## src/rtl/soc_rib_xbar_pkg.sv

```systemverilog
// Shared constants for the RIB memory-mapped crossbar:
// FSM encodings, arbitration modes and default slave codes.
package soc_rib_xbar_pkg;

    localparam logic [1:0] ST_IDLE  = 2'd0;
    localparam logic [1:0] ST_ISSUE = 2'd1;
    localparam logic [1:0] ST_RESP  = 2'd2;

    localparam int ARB_FIXED = 0;
    localparam int ARB_RR    = 1;

    localparam int SLV_RAM = 0;
    localparam int SLV_ROM = 1;

endpackage

```

## src/rtl/soc_bus_arbiter.sv

```systemverilog
// Request arbiter for the RIB crossbar: fixed priority or round-robin.
// The round-robin pointer moves past the winner on every granted advance.
module soc_bus_arbiter
    import soc_rib_xbar_pkg::*;
#(
    parameter int N    = 2,
    parameter int MODE = ARB_FIXED,
    localparam int IW  = (N > 1) ? $clog2(N) : 1
) (
    input  logic          clk,
    input  logic          rst_n,
    input  logic [N-1:0]  req,
    input  logic          advance,
    output logic [N-1:0]  grant,
    output logic [IW-1:0] idx
);

    logic [IW-1:0] ptr_q;
    logic [IW-1:0] ptr_d;
    logic          found;
    logic [IW-1:0] jj;
    int            j;

    always_comb begin
        grant = '0;
        idx   = '0;
        found = 1'b0;
        j     = 0;
        jj    = '0;
        for (int i = 0; i < N; i++) begin
            j = (MODE == ARB_RR) ? int'(ptr_q) + i : i;
            if (j >= N) j = j - N;
            jj = IW'(j);
            if (!found && req[jj]) begin
                found     = 1'b1;
                grant[jj] = 1'b1;
                idx       = jj;
            end
        end
    end

    always_comb begin
        ptr_d = ptr_q;
        if (advance && found) begin
            ptr_d = (int'(idx) == N - 1) ? '0 : idx + 1'b1;
        end
    end

    always_ff @(posedge clk or negedge rst_n) begin
        if (!rst_n) ptr_q <= '0;
        else        ptr_q <= ptr_d;
    end

endmodule

```

## src/rtl/soc_rib_xbar.sv

```systemverilog
// Multi-master / multi-slave memory-mapped bus, one transaction at a time,
// with address decode, slave timeout and registered response.
module soc_rib_xbar
    import soc_rib_xbar_pkg::*;
#(
    parameter int NUM_MASTERS = 2,
    parameter int NUM_SLAVES  = 4,
    parameter int AW          = 32,
    parameter int DW          = 32,
    parameter int SEL_BITS    = 4,
    parameter int ARB_MODE    = ARB_FIXED,
    parameter int TIMEOUT     = 16
) (
    input  logic                        clk,
    input  logic                        rst_n,
    input  logic [NUM_MASTERS-1:0]      m_req_i,
    input  logic [NUM_MASTERS-1:0]      m_we_i,
    input  logic [NUM_MASTERS*AW-1:0]   m_addr_i,
    input  logic [NUM_MASTERS*DW-1:0]   m_wdata_i,
    output logic [NUM_MASTERS-1:0]      m_ack_o,
    output logic                        m_err_o,
    output logic [DW-1:0]               m_rdata_o,
    output logic [NUM_SLAVES-1:0]       s_req_o,
    output logic                        s_we_o,
    output logic [AW-1:0]               s_addr_o,
    output logic [DW-1:0]               s_wdata_o,
    input  logic [NUM_SLAVES-1:0]       s_ack_i,
    input  logic [NUM_SLAVES*DW-1:0]    s_rdata_i
);

    localparam int IW = (NUM_MASTERS > 1) ? $clog2(NUM_MASTERS) : 1;
    localparam int CW = (TIMEOUT < 2) ? 1 : $clog2(TIMEOUT + 1);
    localparam logic [CW-1:0] TO_LAST =
        (TIMEOUT == 0) ? '0 : CW'(TIMEOUT - 1);

    logic [1:0]             state_q, state_d;
    logic [IW-1:0]          win_q, win_d;
    logic [CW-1:0]          cnt_q, cnt_d;
    logic [NUM_SLAVES-1:0]  s_req_q, s_req_d;
    logic                   s_we_q, s_we_d;
    logic [AW-1:0]          s_addr_q, s_addr_d;
    logic [DW-1:0]          s_wdata_q, s_wdata_d;
    logic [NUM_MASTERS-1:0] m_ack_q, m_ack_d;
    logic                   m_err_q, m_err_d;
    logic [DW-1:0]          m_rdata_q, m_rdata_d;

    logic                   advance;
    logic [NUM_MASTERS-1:0] grant;
    logic [IW-1:0]          idx;
    logic [AW-1:0]          g_addr;
    logic [SEL_BITS-1:0]    g_sel;
    logic                   g_mapped;
    logic                   ack_hit;
    logic                   timed_out;
    logic [DW-1:0]          rd_mux;

    soc_bus_arbiter #(
        .N    (NUM_MASTERS),
        .MODE (ARB_MODE)
    ) u_arb (
        .clk     (clk),
        .rst_n   (rst_n),
        .req     (m_req_i),
        .advance (advance),
        .grant   (grant),
        .idx     (idx)
    );

    assign g_addr   = m_addr_i[idx*AW +: AW];
    assign g_sel    = g_addr[AW-1 -: SEL_BITS];
    assign g_mapped = int'(g_sel) < NUM_SLAVES;

    // Only the selected slave may complete; s_req_q is one-hot in ISSUE.
    always_comb begin
        ack_hit = |(s_ack_i & s_req_q);
        rd_mux  = '0;
        for (int k = 0; k < NUM_SLAVES; k++) begin
            if (s_req_q[k]) rd_mux = rd_mux | s_rdata_i[k*DW +: DW];
        end
    end

    assign timed_out = (TIMEOUT != 0) && (cnt_q == TO_LAST);

    always_comb begin
        state_d   = state_q;
        win_d     = win_q;
        cnt_d     = cnt_q;
        s_req_d   = s_req_q;
        s_we_d    = s_we_q;
        s_addr_d  = s_addr_q;
        s_wdata_d = s_wdata_q;
        m_ack_d   = '0;
        m_err_d   = 1'b0;
        m_rdata_d = '0;
        advance   = 1'b0;
        unique case (state_q)
            ST_IDLE: begin
                if (|m_req_i) begin
                    advance   = 1'b1;
                    win_d     = idx;
                    s_we_d    = m_we_i[idx];
                    s_addr_d  = g_addr;
                    s_wdata_d = m_wdata_i[idx*DW +: DW];
                    if (g_mapped) begin
                        s_req_d = NUM_SLAVES'(1) << g_sel;
                        cnt_d   = '0;
                        state_d = ST_ISSUE;
                    end else begin
                        m_ack_d = grant;
                        m_err_d = 1'b1;
                        state_d = ST_RESP;
                    end
                end
            end
            ST_ISSUE: begin
                if (ack_hit) begin
                    s_req_d   = '0;
                    m_ack_d   = NUM_MASTERS'(1) << win_q;
                    m_rdata_d = s_we_q ? '0 : rd_mux;
                    state_d   = ST_RESP;
                end else if (timed_out) begin
                    s_req_d = '0;
                    m_ack_d = NUM_MASTERS'(1) << win_q;
                    m_err_d = 1'b1;
                    state_d = ST_RESP;
                end else if (cnt_q != {CW{1'b1}}) begin
                    cnt_d = cnt_q + 1'b1;
                end
            end
            ST_RESP: state_d = ST_IDLE;
            default: state_d = ST_IDLE;
        endcase
    end

    always_ff @(posedge clk or negedge rst_n) begin
        if (!rst_n) begin
            state_q   <= ST_IDLE;
            win_q     <= '0;
            cnt_q     <= '0;
            s_req_q   <= '0;
            s_we_q    <= 1'b0;
            s_addr_q  <= '0;
            s_wdata_q <= '0;
            m_ack_q   <= '0;
            m_err_q   <= 1'b0;
            m_rdata_q <= '0;
        end else begin
            state_q   <= state_d;
            win_q     <= win_d;
            cnt_q     <= cnt_d;
            s_req_q   <= s_req_d;
            s_we_q    <= s_we_d;
            s_addr_q  <= s_addr_d;
            s_wdata_q <= s_wdata_d;
            m_ack_q   <= m_ack_d;
            m_err_q   <= m_err_d;
            m_rdata_q <= m_rdata_d;
        end
    end

    assign m_ack_o   = m_ack_q;
    assign m_err_o   = m_err_q;
    assign m_rdata_o = m_rdata_q;
    assign s_req_o   = s_req_q;
    assign s_we_o    = s_we_q;
    assign s_addr_o  = s_addr_q;
    assign s_wdata_o = s_wdata_q;

endmodule
```

## config.mk

```make
export PLATFORM = asap7
export DESIGN_NAME = soc_rib_xbar
export DESIGN_NICKNAME = d
export VERILOG_FILES = /design/src/rtl/soc_rib_xbar_pkg.sv /design/src/rtl/soc_bus_arbiter.sv /design/src/rtl/soc_rib_xbar.sv
export SDC_FILE = /design/constraint.sdc
export NUM_CORES = 1
export LEC_CHECK = 0
export BUFFER_PORTS_ARGS = -buffer_cell BUFx2_ASAP7_75t_R
export CAP_MARGIN = 0
export CORE_MARGIN = 0.5
export CORE_UTILIZATION = 43
export CORNER = TC
export CTS_CLUSTER_SIZE = 25
export DETAILED_ROUTE_END_ITERATION = 10
export PLACE_DENSITY = 0.77
export REMOVE_ABC_BUFFERS = 1
export SLEW_MARGIN = 20
export SYNTH_ARGS = -nofsm -noshare
export SYNTH_HDL_FRONTEND = slang
export SYNTH_SLANG_ARGS = --single-unit
```

## constraint.sdc

```tcl
# times in ps, capacitances in fF
create_clock -name clk -period 240 [get_ports clk]
set_input_delay 72 -clock clk [delete_from_list [all_inputs] [get_ports clk]]
set_output_delay 72 -clock clk [all_outputs]
set_load 1 [all_outputs]
```

Word-level counts from Yosys, hierarchy flattened:

Index checks and enable logic that the tools add are counted.
Widths: inputs -> output; s select.

* flip-flop bits (word level): 112
* input port bits: 266
* output and inout port bits: 104
* word-level logic and storage cells: 77

* $add $sub $neg: 1
* magnitude comparators: 2
* eq/ne operators: 9
* shift-type cells: 4
* multiplexer cells: 37
* bitwise logic cells: 4
* reduce and logical (&&, ||, !) cells: 10

Operators with widths (number)
* $mux 32: 7
* $shiftx 64x7->32: 2
* $or 32x32->32: 3
* $mux 5: 5
* $mux 2: 8
* $mux 4: 4
* $ne 2x2->1 const B: 5
* $pmux 5 s2: 1
* $mux 1: 8
* $pmux 2 s2: 2
* $pmux 4 s2: 1
* $reduce_and 6->1: 1
* $add 5x1->5 const B: 1
* $eq 5x4->1 const B: 1
* $ne 5x5->1 const B: 1
* $and 4x4->4: 1
* $lt 4x3->1 const B: 1
* $reduce_and 2->1: 2
* $reduce_and 4->1: 1
* $reduce_or 4->1: 1
* $shl 1x4->4 const A: 1
* $ne 3x3->1 const B: 1
* $eq 2x1->1 const B: 1
* $logic_not 2->1: 1
* other kinds (7): 7

Depth between registers and ports, before layout:

Gate-level depths: netlist of run 1.

* word-level depth: 10
* gate-level depth with buffers: 6
* depth with buffers taken out: 5

Hierarchy:

From an unflattened synthesis of run 1, not the netlist that was laid out.

* cells, all modules: 693
* area, all modules: 93.487 µm²

By module, submodules not included
* soc_rib_xbar: times used 1, cells an instance 689, area each 93.137 µm²
* soc_bus_arbiter: times used 1, cells an instance 4, area each 0.350 µm²

Worst setup path before layout of run 1:

No wires, ideal clock.

* kind: input port to flip-flop
* start point: input port m_req_i[1]
* end point: register s_addr_q[0], in the netlist s_addr_o[0]
* arrival time: 216.3 ps
* data required time: 221.2 ps
* setup slack: 4.9 ps
* stages: 6
* buffers on the path: 3
* cells stage by stage: BUFx6f OR2x2 NAND2x2 BUFx3 BUFx2 OA21x2

* longest elaborated chain between the ends: 3
* elaborated cells between the ends (all ways): 5

Ends and longest elaborated chain
* start, declared: RTL line soc_rib_xbar.sv:16 `input logic [NUM_MASTERS-1:0] m_req_i,`
* $logic_and 1x1->1: RTL line soc_bus_arbiter.sv:34 `if (!found && req[jj]) begin`
* $mux 1: RTL line soc_bus_arbiter.sv:34
* $shiftx 64x7->32: RTL line soc_rib_xbar.sv:69 `assign g_addr = m_addr_i[idx*AW +: AW];`
* end signal, assigned: RTL line soc_rib_xbar.sv:153 `s_addr_q <= s_addr_d;`
* end, declared: RTL line soc_rib_xbar.sv:41 `logic [AW-1:0] s_addr_q, s_addr_d;`

Several ways; a longest one is shown, not always the timed one.
A chain may end at the register's enable or synchronous reset.

Final worst setup path of run 1:

* start point: register s_req_q[0], in the netlist s_req_o[0]
* end point: output port s_req_o[0]

RTL lines
* start, declared: RTL line soc_rib_xbar.sv:39 `logic [NUM_SLAVES-1:0] s_req_q, s_req_d;`
* start signal, assigned: RTL line soc_rib_xbar.sv:151 `s_req_q <= s_req_d;`
* end, declared: RTL line soc_rib_xbar.sv:23 `output logic [NUM_SLAVES-1:0] s_req_o,`

No word-level cell between the ends.

==> summary.log, run 1 <==
[outcome] outcome finished, violations left
[outcome] violations in the final reports negative setup slack
[worst_setup_path] reg2reg setup slack -2 ps
[worst_setup_path] kind of start point of the critical path flip-flop
[global_route] total congestion overflow 0
[layout] most common library cell in the layout ignoring fill and taps BUFx2_ASAP7_75t_R
[power_and_ir_drop] part of the power in the clock network 39.5%
[worst_setup_path] endpoint class of the critical path output port
[worst_setup_path] type of the setup path with the least slack flip-flop to output port
[timing] worst clock skew on the final layout 5.03 ps
[drt] M4 WL 359 um
[drt] amount of wire on M3 after detailed routing 1.25 mm
[cts] Max clock buf depth 2
[timing] endpoints failing setup 16
[timing] final critical-path share of the clock period 106%
[power_and_ir_drop] maximum ir drop on the vdd rail 3.00 mV
[cts] clock buffers created by TritonCTS 9
[worst_setup_path] reg2reg path depth 7
[logic_synthesis] count of unique library cells instantiated by Yosys 28
[drt] drt first-iter violations 183
[layout] diodes inserted 0
[power_and_ir_drop] combinational cell fraction of total power 21.9%
[logic_synthesis] leading register cell type out of synthesis DFFASRHQNx1_ASAP7_75t_R
[power_and_ir_drop] switching portion of total power 36.5%
[place] routability-driven placement congestion ratio 0.576
[drt] number of design rule violations left after detail routing 0
[place] hpwl dp 1.95 mm
[cts] sinks on the clock net 112
[global_route] global-route total usage across every layer 12.9%
[drt] total wire length 2.76 mm
[worst_hold_path] worst min-delay path class primary input to asynchronous set/reset pin
[timing] setup repair after global routing missed its margin true
[power_and_ir_drop] net switching power figure 0.285 mW
[logic_synthesis] sequential area share after synthesis 45.4%
[power_and_ir_drop] sequential share of power 38.6%
[place] post-placement cell count 1,261
[cts] clock tree root buffer cell BUFx4_ASAP7_75t_R
[logic_synthesis] warning count from the yosys run 1
[drt] routed length on M2 900 um
[worst_setup_path] Req. time, crit path 168 ps
[timing] max-slew violation total from the final report 0
[timing] final worst-path setup slack -15.3 ps
[timing] Slew Limit Headroom 71.2%
[timing] crit path time final 255 ps
[global_route] maximum number of pins on one net before global-route repair 51
[drt] ANT nets after route 0
[drt] count of TritonRoute iterations in the first routing pass 4
[layout] net count reported at finish 1,506
[die] Die Wd 15.7 um
[power_and_ir_drop] total leakage power 136 nW
[power_and_ir_drop] power density relative to cell area 5610 mW/mm^2
[timing] worst slew pin tran 92.3 ps
[worst_setup_path] biggest fanout along the worst timing path 2
[cts] hold buffer count at CTS 0
[drt] via density per instance 6.72
[layout] layout overhead on the synthesized area 49.0%
[worst_setup_path] end of the worst register-to-register path cnt_q[1]
[die] Initial Utilization 43.6%
[logic_synthesis] gate count of the mapped netlist 694
[global_route] via count of the first global-routing pass 8,397
[timing] worst hold slack 5.19 ps
[cts] worst skew pair latency 68 ps
[drt] average wire per standard cell 2.04 um
[logic_synthesis] async set-or-reset flop fraction in the synthesized netlist 100%
[cts] CTS tree done
[die] total number of placement rows 54
[die] number of primary I/O pins 370
[timing] setup TNS -80.6 ps
[layout] final standard cell utilization of the core 65.0%
[worst_setup_path] launch instance of the worst register-to-register path s_req_o[2]
[cts] Worst-path clk slew 33 ps
[power_and_ir_drop] Power Internal 0.496 mW
[logic_synthesis] Netlist Area Pre-Place 93.4 um^2
[worst_setup_path] Crit path arrival time 183 ps
[place] PortBufs 369
[die] Core Footprint 214 um^2
[die] vertical die dimension 15.7 um
[run] max-cap violations 0
[global_route] first-pass GRT wire length 4.05 mm
[drt] via count of the routed design 9,092
[layout] share of cells above drive strength 1 50.2%
[timing] fmax 3.92 GHz
[layout] final std cells w/o fill 1,353
[cts] # H-tree levels 3
[timing] number of failing hold endpoints at the final stage 0
[layout] commonest non-fill, non-tap cells in the layout 276 x BUFx2_ASAP7_75t_R, 180 x BUFx3_ASAP7_75t_R, 134 x AO21x1_ASAP7_75t_R, 112 x DFFASRHQNx1_ASAP7_75t_R, 112 x TIEHIx1_ASAP7_75t_R
[logic_synthesis] total of flip-flops plus latches after synthesis 112
[logic_synthesis] Mean Syn Cell Area 0.135 um^2
[die] Die Area 248 um^2
==> per-layer routing <==
layer	part of all wire [%]	vias to the layer above	GRT usage, %
M7	0	-	0
M6	0	0	0
M5	8.9	0	6.18
M4	13	279	4.25
M3	45	775	24.6
M2	33	4665	28.8
M1	-	3373	-
==> area by class of cell <==
class	instances	area, um^2
Fill cell	1190	74.9
Sequential cell	112	42.5
Multi-Input combinational cell	413	41.9
Timing Repair Buffer	480	39.4
Inverter	112	4.99
Tie cell	112	4.90
Tap cell	108	3.15
Clock inverter	6	1.31
Clock buffer	10	1.09
==> metrics by stage <==
stage | area (um^2) | total power, mW | worst slack (ps)
2_1_floorplan | 93.7 | 0.377 | -306
3_3_place_gp | 128 | 0.481 | -22.3
3_5_place_dp | 128 | 0.482 | -28.4
4_1_cts | 135 | 0.782 | -16.9
5_1_grt | 139 | 0.807 | -24.4
6_report | 139 | 0.781 | -15.3
==> registers in the layout, indices dropped and copies added (netlist names) <==
name,flops
win_q,1
m_ack_o,2
m_err_o,1
s_we_o,1
m_rdata_o,32
s_req_o,4
s_addr_o,32
cnt_q,5
state_q,2
s_wdata_o,32
==> power by group through the flow <==
stage | clock [mW] | sequential, mW | combinational (mW)
2_1_floorplan | 0 | 0.313 | 0.0635
3_3_place_gp | 0 | 0.313 | 0.168
3_5_place_dp | 0 | 0.313 | 0.169
4_1_cts | 0.310 | 0.302 | 0.169
5_1_grt | 0.326 | 0.301 | 0.179
6_report | 0.309 | 0.302 | 0.171
==> cell families (layout without fill, tap and decap cells) <==
group	Yosys count	after routing	share of synthesized area (%)
flops	112	112	45.4
compound gates	319	319	35.2
other cells	1	112	0.0468
simple gates	92	94	9.11
buf+inv	170	608	10.2
==> critical path, stage by stage, from the launching register on <==
cell                     delay (ps)
DFFASRHQNx1_ASAP7_75t_R          66
INVx2_ASAP7_75t_R                14
BUFx6f_ASAP7_75t_R               19
BUFx6f_ASAP7_75t_R               15
==> cells in the mapped netlist (2+ instances only) <==
library cell | count | share of area (%)
AO21x1_ASAP7_75t_R | 134 | 13
DFFASRHQNx1_ASAP7_75t_R | 112 | 45
INVx1_ASAP7_75t_R | 111 | 5.2
OA21x2_ASAP7_75t_R | 103 | 11
AND3x1_ASAP7_75t_R | 65 | 6.1
AO22x1_ASAP7_75t_R | 65 | 9.1
BUFx2_ASAP7_75t_R | 50 | 3.9
AO32x1_ASAP7_75t_R | 7 | 0.87
AND2x2_ASAP7_75t_R | 5 | 0.47
OR2x2_ASAP7_75t_R | 5 | 0.47
AOI21x1_ASAP7_75t_R | 4 | 0.50
BUFx3_ASAP7_75t_R | 4 | 0.37
BUFx6f_ASAP7_75t_R | 4 | 0.62
NOR2x1_ASAP7_75t_R | 4 | 0.37
OR3x1_ASAP7_75t_R | 4 | 0.37
NAND2x1_ASAP7_75t_R | 3 | 0.28
AO22x2_ASAP7_75t_R | 2 | 0.31
OAI21x1_ASAP7_75t_R | 2 | 0.25
==> how the worst max path moves through the flow <==
| stage | start | to | slack (ps) | cells after the start |
|---|---|---|---|---|
| floorplan | m_req_i[0] | s_req_o[2] | -306 | 4 |
| global placement | m_req_i[1] | s_req_o[2] | -22 | 6 |
| detailed placement | m_req_i[1] | s_req_o[2] | -28 | 6 |
| CTS | s_req_o[0] | s_req_o[0] | -17 | 3 |
| global route | s_req_o[0] | s_req_o[0] | -24 | 3 |
| finish | s_req_o[0] | s_req_o[0] | -15 | 3 |
==> timing repair <==
item | in CTS | in global routing
setup endpoints to repair | 64 | 136
gates resized for setup | 77 | 42
setup buffers | 34 | 36
gates cloned | 4 | 2
pin swaps | 2 | 7
Power figures use the tool's default switching activity.
==> inputs of run 2 (changes only) <==
--- a/config.mk
+++ b/config.mk
@@ -7,8 +7,10 @@
 export LEC_CHECK = 0
 export BUFFER_PORTS_ARGS = -buffer_cell BUFx2_ASAP7_75t_R
 export CAP_MARGIN = 0
+export CELL_PAD_IN_SITES_DETAIL_PLACEMENT = 0
+export CELL_PAD_IN_SITES_GLOBAL_PLACEMENT = 1
 export CORE_MARGIN = 0.5
-export CORE_UTILIZATION = 43
+export CORE_UTILIZATION = 32
 export CORNER = TC
 export CTS_CLUSTER_SIZE = 25
 export DETAILED_ROUTE_END_ITERATION = 10
==> summary.log, run 2 (same netlist as run 1, synthesis figures left out) <==
[timing] crit path time final 264 ps [+8.73 ps]
[layout] share of cells above drive strength 1 49.6% [-0.57 points]
[drt] total wire length 2.93 mm [+6.2%]
[die] vertical die dimension 18.1 um [+15%]
[layout] layout overhead on the synthesized area 47.9%
[die] Die Wd 18.1 um [+15%]
[worst_setup_path] Crit path arrival time 192 ps [+9 ps]
[die] Initial Utilization 32.3% [-11 points]
[worst_hold_path] worst min-delay path class primary input to asynchronous set/reset pin
[worst_setup_path] launch instance of the worst register-to-register path s_req_o[0]
[cts] Worst-path clk slew 35 ps [+3 ps]
[layout] fillers 1,578 [+33%]
[cts] CTS tree done
[layout] commonest non-fill, non-tap cells in the layout 278 x BUFx2_ASAP7_75t_R, 160 x BUFx3_ASAP7_75t_R, 134 x AO21x1_ASAP7_75t_R, 112 x DFFASRHQNx1_ASAP7_75t_R, 112 x TIEHIx1_ASAP7_75t_R
[drt] drt first-iter violations 207 [+13%]
[outcome] outcome finished, violations left
[drt] count of TritonRoute iterations in the first routing pass 4 [unchanged]
[timing] final worst-path setup slack -24.0 ps [-8.73 ps]
[place] PortBufs 369 [unchanged]
[drt] number of design rule violations left after detail routing 0 [unchanged]
[timing] setup repair after global routing missed its margin true
[drt] via count of the routed design 9,000 [-1.0%]
[cts] worst skew pair latency 69 ps [about the same]
[timing] fmax 3.79 GHz [-3.3%]
[worst_setup_path] Req. time, crit path 168 ps [about the same]
[layout] final non-filler cell area 138 um^2 [-0.75%]
[place] hpwl dp 2.04 mm [+4.3%]
[cts] clock tree root buffer cell BUFx4_ASAP7_75t_R
[cts] Max clock buf depth 2 [unchanged]
[place] total placed instance area 129 um^2 [+1.0%]
[power_and_ir_drop] power density relative to cell area 5570 mW/mm^2 [-0.65%]
[timing] number of failing hold endpoints at the final stage 0 [unchanged]
[power_and_ir_drop] total leakage power 133 nW [-2.2%]
[timing] worst clock skew on the final layout 5.74 ps [+0.703 ps]
[worst_setup_path] kind of start point of the critical path flip-flop
[die] number of primary I/O pins 370 [unchanged]
[drt] ANT nets after route 0 [unchanged]
[drt] amount of wire on M3 after detailed routing 1.33 mm [+6.2%]
[drt] M4 WL 447 um [+25%]
[timing] Slew Limit Headroom 57.0% [-14 points]
[timing] worst slew pin tran 138 ps [+45.2 ps]
[timing] endpoints failing setup 51 [+35]
[worst_setup_path] type of the setup path with the least slack flip-flop to output port
[drt] via density per instance 6.66 [-0.87%]
[worst_setup_path] reg2reg path depth 8 [+1]
[layout] net count reported at finish 1,486 [-1.3%]
[global_route] global-route total usage across every layer 10.4% [-2.5 points]
[global_route] maximum number of pins on one net before global-route repair 60 [+18%]
[drt] routed length on M2 1.04 mm [+16%]
[place] routability-driven placement congestion ratio 0.577 [+0.23%]
[global_route] via count of the first global-routing pass 8,223 [-2.1%]
[worst_setup_path] biggest fanout along the worst timing path 5 [+3]
[power_and_ir_drop] post-layout total power 0.771 mW [-1.4%]
[worst_setup_path] end of the worst register-to-register path state_q[0]
[layout] diodes inserted 0 [unchanged]
[die] Die Area 327 um^2 [+32%]
[outcome] violations in the final reports negative setup slack
[global_route] first-pass GRT wire length 4.27 mm [+5.3%]
[timing] max-slew violation total from the final report 0 [unchanged]
[die] Core Footprint 289 um^2 [+35%]
[cts] # H-tree levels 3 [unchanged]
[cts] clock buffers created by TritonCTS 9 [unchanged]
[timing] final critical-path share of the clock period 110% [+3.6 points]
[power_and_ir_drop] maximum ir drop on the vdd rail 2.12 mV [-29%]
[layout] most common library cell in the layout ignoring fill and taps BUFx2_ASAP7_75t_R
[die] total number of placement rows 63 [+17%]
[drt] average wire per standard cell 2.17 um [+6.4%]
[worst_setup_path] endpoint class of the critical path output port
[cts] sinks on the clock net 112 [unchanged]
[worst_setup_path] reg2reg setup slack -21 ps [-19 ps]
[global_route] total congestion overflow 0 [unchanged]
[run] max-cap violations 0 [unchanged]
## run 2: critical path, cell delays in order, from the launching register on
cell and delay [ps]:
DFFASRHQNx1_ASAP7_75t_R 68, INVx2_ASAP7_75t_R 14, BUFx6f_ASAP7_75t_R 20, BUFx6f_ASAP7_75t_R 17
## run 2: layer usage
layer	vias to the layer above	GRT usage [%]
M7	-	0
M6	2	0
M5	4	2.51
M4	156	5.36
M3	785	19.5
M2	4718	23.8
M1	3335	-
## run 2: stage by stage
stage               setup TNS [ps]  hold slack [ps]  utilization [%]  setup slack, ps  std cells
floorplan                   -23052             50.8                -             -306        747
global placement              -917             59.5             44.7            -19.4       1281
detailed placement            -938             59.7             44.7            -21.9       1281
CTS                           -553             13.0             46.5            -26.0       1323
global route                  -962             6.92             47.8            -30.4       1351
finish                        -390             9.37             47.8            -24.0       1351
## run 2: worst max-delay path by stage
stage	from	to	slack, ps	cells after the start
floorplan	m_req_i[0]	s_req_o[2]	-306	4
global placement	m_req_i[1]	s_addr_o[31]	-19	6
detailed placement	m_req_i[1]	s_req_o[3]	-22	6
CTS	s_req_o[0]	s_req_o[0]	-26	3
global route	s_req_o[0]	s_req_o[0]	-30	3
finish	s_req_o[0]	s_req_o[0]	-24	3
## run 2: timing repair
item | 4_1_cts | 5_1_grt
hold buffers | 0 | 0
gates resized for setup | 57 | 61
setup endpoints to repair | 45 | 135
setup buffers | 22 | 25
pin swaps | 3 | 10
cloned | 4 | 3
## run 2: cell type report
type	instances	area (um^2)	share of cell area (%)
flip-flops and latches	112	42.5	30.7
clock inverters	5	0.685	0.496
well taps	126	3.67	2.66
repair buffers	459	38.2	27.6
tie cells	112	4.90	3.54
clock buffers	11	1.17	0.844
multi-input cells	414	42.2	30.5
inverters	112	5.02	3.63
## run 2: where the power goes
part	internal [mW]	total (mW)	switching, mW
Clock	0.0986	0.292	0.194
Combinational	0.0956	0.176	0.0806
Sequential	0.302	0.302	0
==> inputs of run 3 (changes only) <==
--- a/config.mk
+++ b/config.mk
@@ -6,15 +6,14 @@
 export NUM_CORES = 1
 export LEC_CHECK = 0
 export BUFFER_PORTS_ARGS = -buffer_cell BUFx2_ASAP7_75t_R
-export CAP_MARGIN = 0
 export CELL_PAD_IN_SITES_DETAIL_PLACEMENT = 0
 export CELL_PAD_IN_SITES_GLOBAL_PLACEMENT = 1
 export CORE_MARGIN = 0.5
-export CORE_UTILIZATION = 32
+export CORE_UTILIZATION = 28
 export CORNER = TC
 export CTS_CLUSTER_SIZE = 25
 export DETAILED_ROUTE_END_ITERATION = 10
-export PLACE_DENSITY = 0.77
+export PLACE_DENSITY = 0.69
 export REMOVE_ABC_BUFFERS = 1
 export SLEW_MARGIN = 20
 export SYNTH_ARGS = -nofsm -noshare
==> summary.log, run 3 (same netlist as run 1, synthesis figures left out) <==
[worst_hold_path] worst min-delay path class primary input to asynchronous set/reset pin
[drt] average wire per standard cell 2.20 um [+1.7%]
[layout] share of cells above drive strength 1 50.0% [+0.37 points]
[layout] final standard cell utilization of the core 42.5% [-5.3 points]
[drt] ANT nets after route 0 [unchanged]
[timing] final worst-path setup slack -22.6 ps [+1.42 ps]
[drt] number of design rule violations left after detail routing 0 [unchanged]
[timing] final critical-path share of the clock period 109% [-0.59 points]
[worst_setup_path] CP most frequent cell BUFx6f_ASAP7_75t_R
[cts] clock tree root buffer cell BUFx4_ASAP7_75t_R
[outcome] outcome finished, violations left
[cts] clock buffers created by TritonCTS 9 [unchanged]
[global_route] global-route total usage across every layer 9.45% [-0.92 points]
[global_route] maximum number of pins on one net before global-route repair 55 [-8.3%]
[power_and_ir_drop] maximum ir drop on the vdd rail 1.90 mV [-11%]
[die] total number of placement rows 67 [+6.3%]
[drt] via count of the routed design 8,891 [-1.2%]
[layout] diodes inserted 0 [unchanged]
[cts] Max clock buf depth 2 [unchanged]
[global_route] first-pass GRT wire length 4.38 mm [+2.7%]
[die] Die Area 371 um^2 [+13%]
[timing] endpoints failing setup 34 [-33%]
[drt] routed length on M2 1.12 mm [+7.6%]
[timing] number of failing hold endpoints at the final stage 0 [unchanged]
[cts] sinks on the clock net 112 [unchanged]
[place] PortBufs 369 [unchanged]
[run] max-cap violations 0 [unchanged]
[cts] # H-tree levels 3 [unchanged]
[layout] layout overhead on the synthesized area 49.6%
[power_and_ir_drop] total leakage power 137 nW [+3.4%]
[layout] net count reported at finish 1,498 [+0.81%]
[global_route] total congestion overflow 0 [unchanged]
[worst_setup_path] biggest fanout along the worst timing path 2 [-3]
[worst_setup_path] endpoint class of the critical path output port
[cts] CTS tree done
[timing] fmax 3.81 GHz [+0.54%]
[drt] M4 WL 422 um [-5.6%]
[cts] worst skew pair latency 70 ps [about the same]
[timing] Slew Limit Headroom 61.0% [+3.9 points]
[timing] max-slew violation total from the final report 0 [unchanged]
[worst_setup_path] max incr delay on CP 69 ps [about the same]
[drt] drt first-iter violations 117 [-43%]
[die] Initial Utilization 28.4% [-3.9 points]
[timing] worst slew pin tran 125 ps [-12.6 ps]
[worst_setup_path] kind of start point of the critical path flip-flop
[drt] total wire length 3.02 mm [+3.1%]
[worst_setup_path] reg2reg setup slack -9 ps [+12 ps]
[worst_setup_path] largest delay contributor family on the critical path flip-flops
[die] Core Footprint 329 um^2 [+14%]
[die] number of primary I/O pins 370 [unchanged]
[layout] final non-filler cell area 140 um^2 [+1.1%]
[drt] amount of wire on M3 after detailed routing 1.36 mm [+2.3%]
[worst_setup_path] Critical-path top delay cell DFFASRHQNx1_ASAP7_75t_R
[place] hpwl dp 2.12 mm [+4.2%]
[worst_setup_path] Crit path arrival time 191 ps [about the same]
[timing] worst clock skew on the final layout 5.82 ps [+0.0855 ps]
[drt] count of TritonRoute iterations in the first routing pass 4 [unchanged]
[place] worst setup timing slack at the placement stage -28.7 ps [-6.75 ps]
[die] vertical die dimension 19.3 um [+6.5%]
[timing] crit path time final 263 ps [-1.42 ps]
[worst_setup_path] type of the setup path with the least slack flip-flop to output port
[timing] setup TNS -156 ps [+234 ps]
[place] routability-driven placement congestion ratio 0.596 [+3.3%]
[layout] commonest non-fill, non-tap cells in the layout 274 x BUFx2_ASAP7_75t_R, 174 x BUFx3_ASAP7_75t_R, 134 x AO21x1_ASAP7_75t_R, 112 x DFFASRHQNx1_ASAP7_75t_R, 112 x TIEHIx1_ASAP7_75t_R
[layout] most common library cell in the layout ignoring fill and taps BUFx2_ASAP7_75t_R
[place] total placed instance area 130 um^2 [+0.16%]
[timing] setup repair after global routing missed its margin true
[worst_setup_path] Buffers & Inverters on Critical Path 3 [unchanged]
[global_route] via count of the first global-routing pass 8,363 [+1.7%]
[power_and_ir_drop] post-layout total power 0.788 mW [+2.3%]
[drt] via density per instance 6.49 [-2.6%]
[power_and_ir_drop] power density relative to cell area 5640 mW/mm^2 [+1.1%]
[die] Die Wd 19.3 um [+6.5%]
[worst_setup_path] Req. time, crit path 168 ps [about the same]
[layout] fillers 1,803 [+14%]
[cts] Worst-path clk slew 35 ps [about the same]
[worst_setup_path] crit path cell chain INVx2 > BUFx6f > BUFx6f
[outcome] violations in the final reports negative setup slack
## run 3: worst register-to-register path: cells and delay by family (launching register included)
family	cells	stage delay [ps]
buffers and inverters	3	55
AO/OA/AOI/OAI	2	60
flip-flops	1	66
AND/OR/NAND/NOR	2	50
## run 3: what timing repair did
item | in CTS | in global routing
setup buffers | 34 | 25
gates cloned | 4 | 3
hold endpoints to repair | 3 | 0
hold buffers | 1 | 0
pin swaps | 5 | 8
gates resized for setup | 72 | 57
endpoints found under the setup margin | 55 | 192
## run 3: layer usage
| metal | track usage [%] | part of all wire [%] | vias to the layer above |
|---|---|---|---|
| M2 | 20.9 | 37 | 4706 |
| M7 | 0 | 0 | - |
| M5 | 2.27 | 3.9 | 0 |
| M3 | 18.2 | 45 | 658 |
| M4 | 5.09 | 14 | 169 |
| M6 | 0 | 0 | 0 |
| M1 | - | - | 3358 |
## run 3: area by class of cell
cell class                 instances  area (um^2)  share of cell area [%]
multi-input combinational        414         42.2                    30.2
tie                              112         4.90                    3.50
sequential                       112         42.5                    30.4
tap                              134         3.91                    2.80
clock inverter                     4        0.452                   0.323
inverter                         112         5.00                    3.58
timing repair buffer             471         39.5                    28.3
clock buffer                      11         1.30                   0.928
## run 3: per-stage QoR
stage               hold slack [ps]  cells
floorplan                      50.8    747
global placement               59.7   1288
detailed placement             59.7   1288
CTS                            14.9   1342
global route                   12.5   1370
finish                         15.4   1370
## run 3: where the power goes
| part | internal (mW) | switching (mW) |
|---|---|---|
| clock | 0.112 | 0.201 |
| combinational | 0.0939 | 0.0801 |
| sequential | 0.302 | 0 |
| total | 0.507 | 0.281 |
## run 3: worst paths after layout
path,cells after the start,to,startpoint
min in group clk,2,m_ack_o[0],m_req_i[0]
worst min register to register,1,cnt_q[4],cnt_q[4]
max in group asynchronous,3,m_rdata_o[30],rst_n
worst max register to register,7,cnt_q[3],s_req_o[0]
worst min-delay path,2,s_wdata_o[8],rst_n
worst max-delay path,3,s_req_o[1],s_req_o[1]
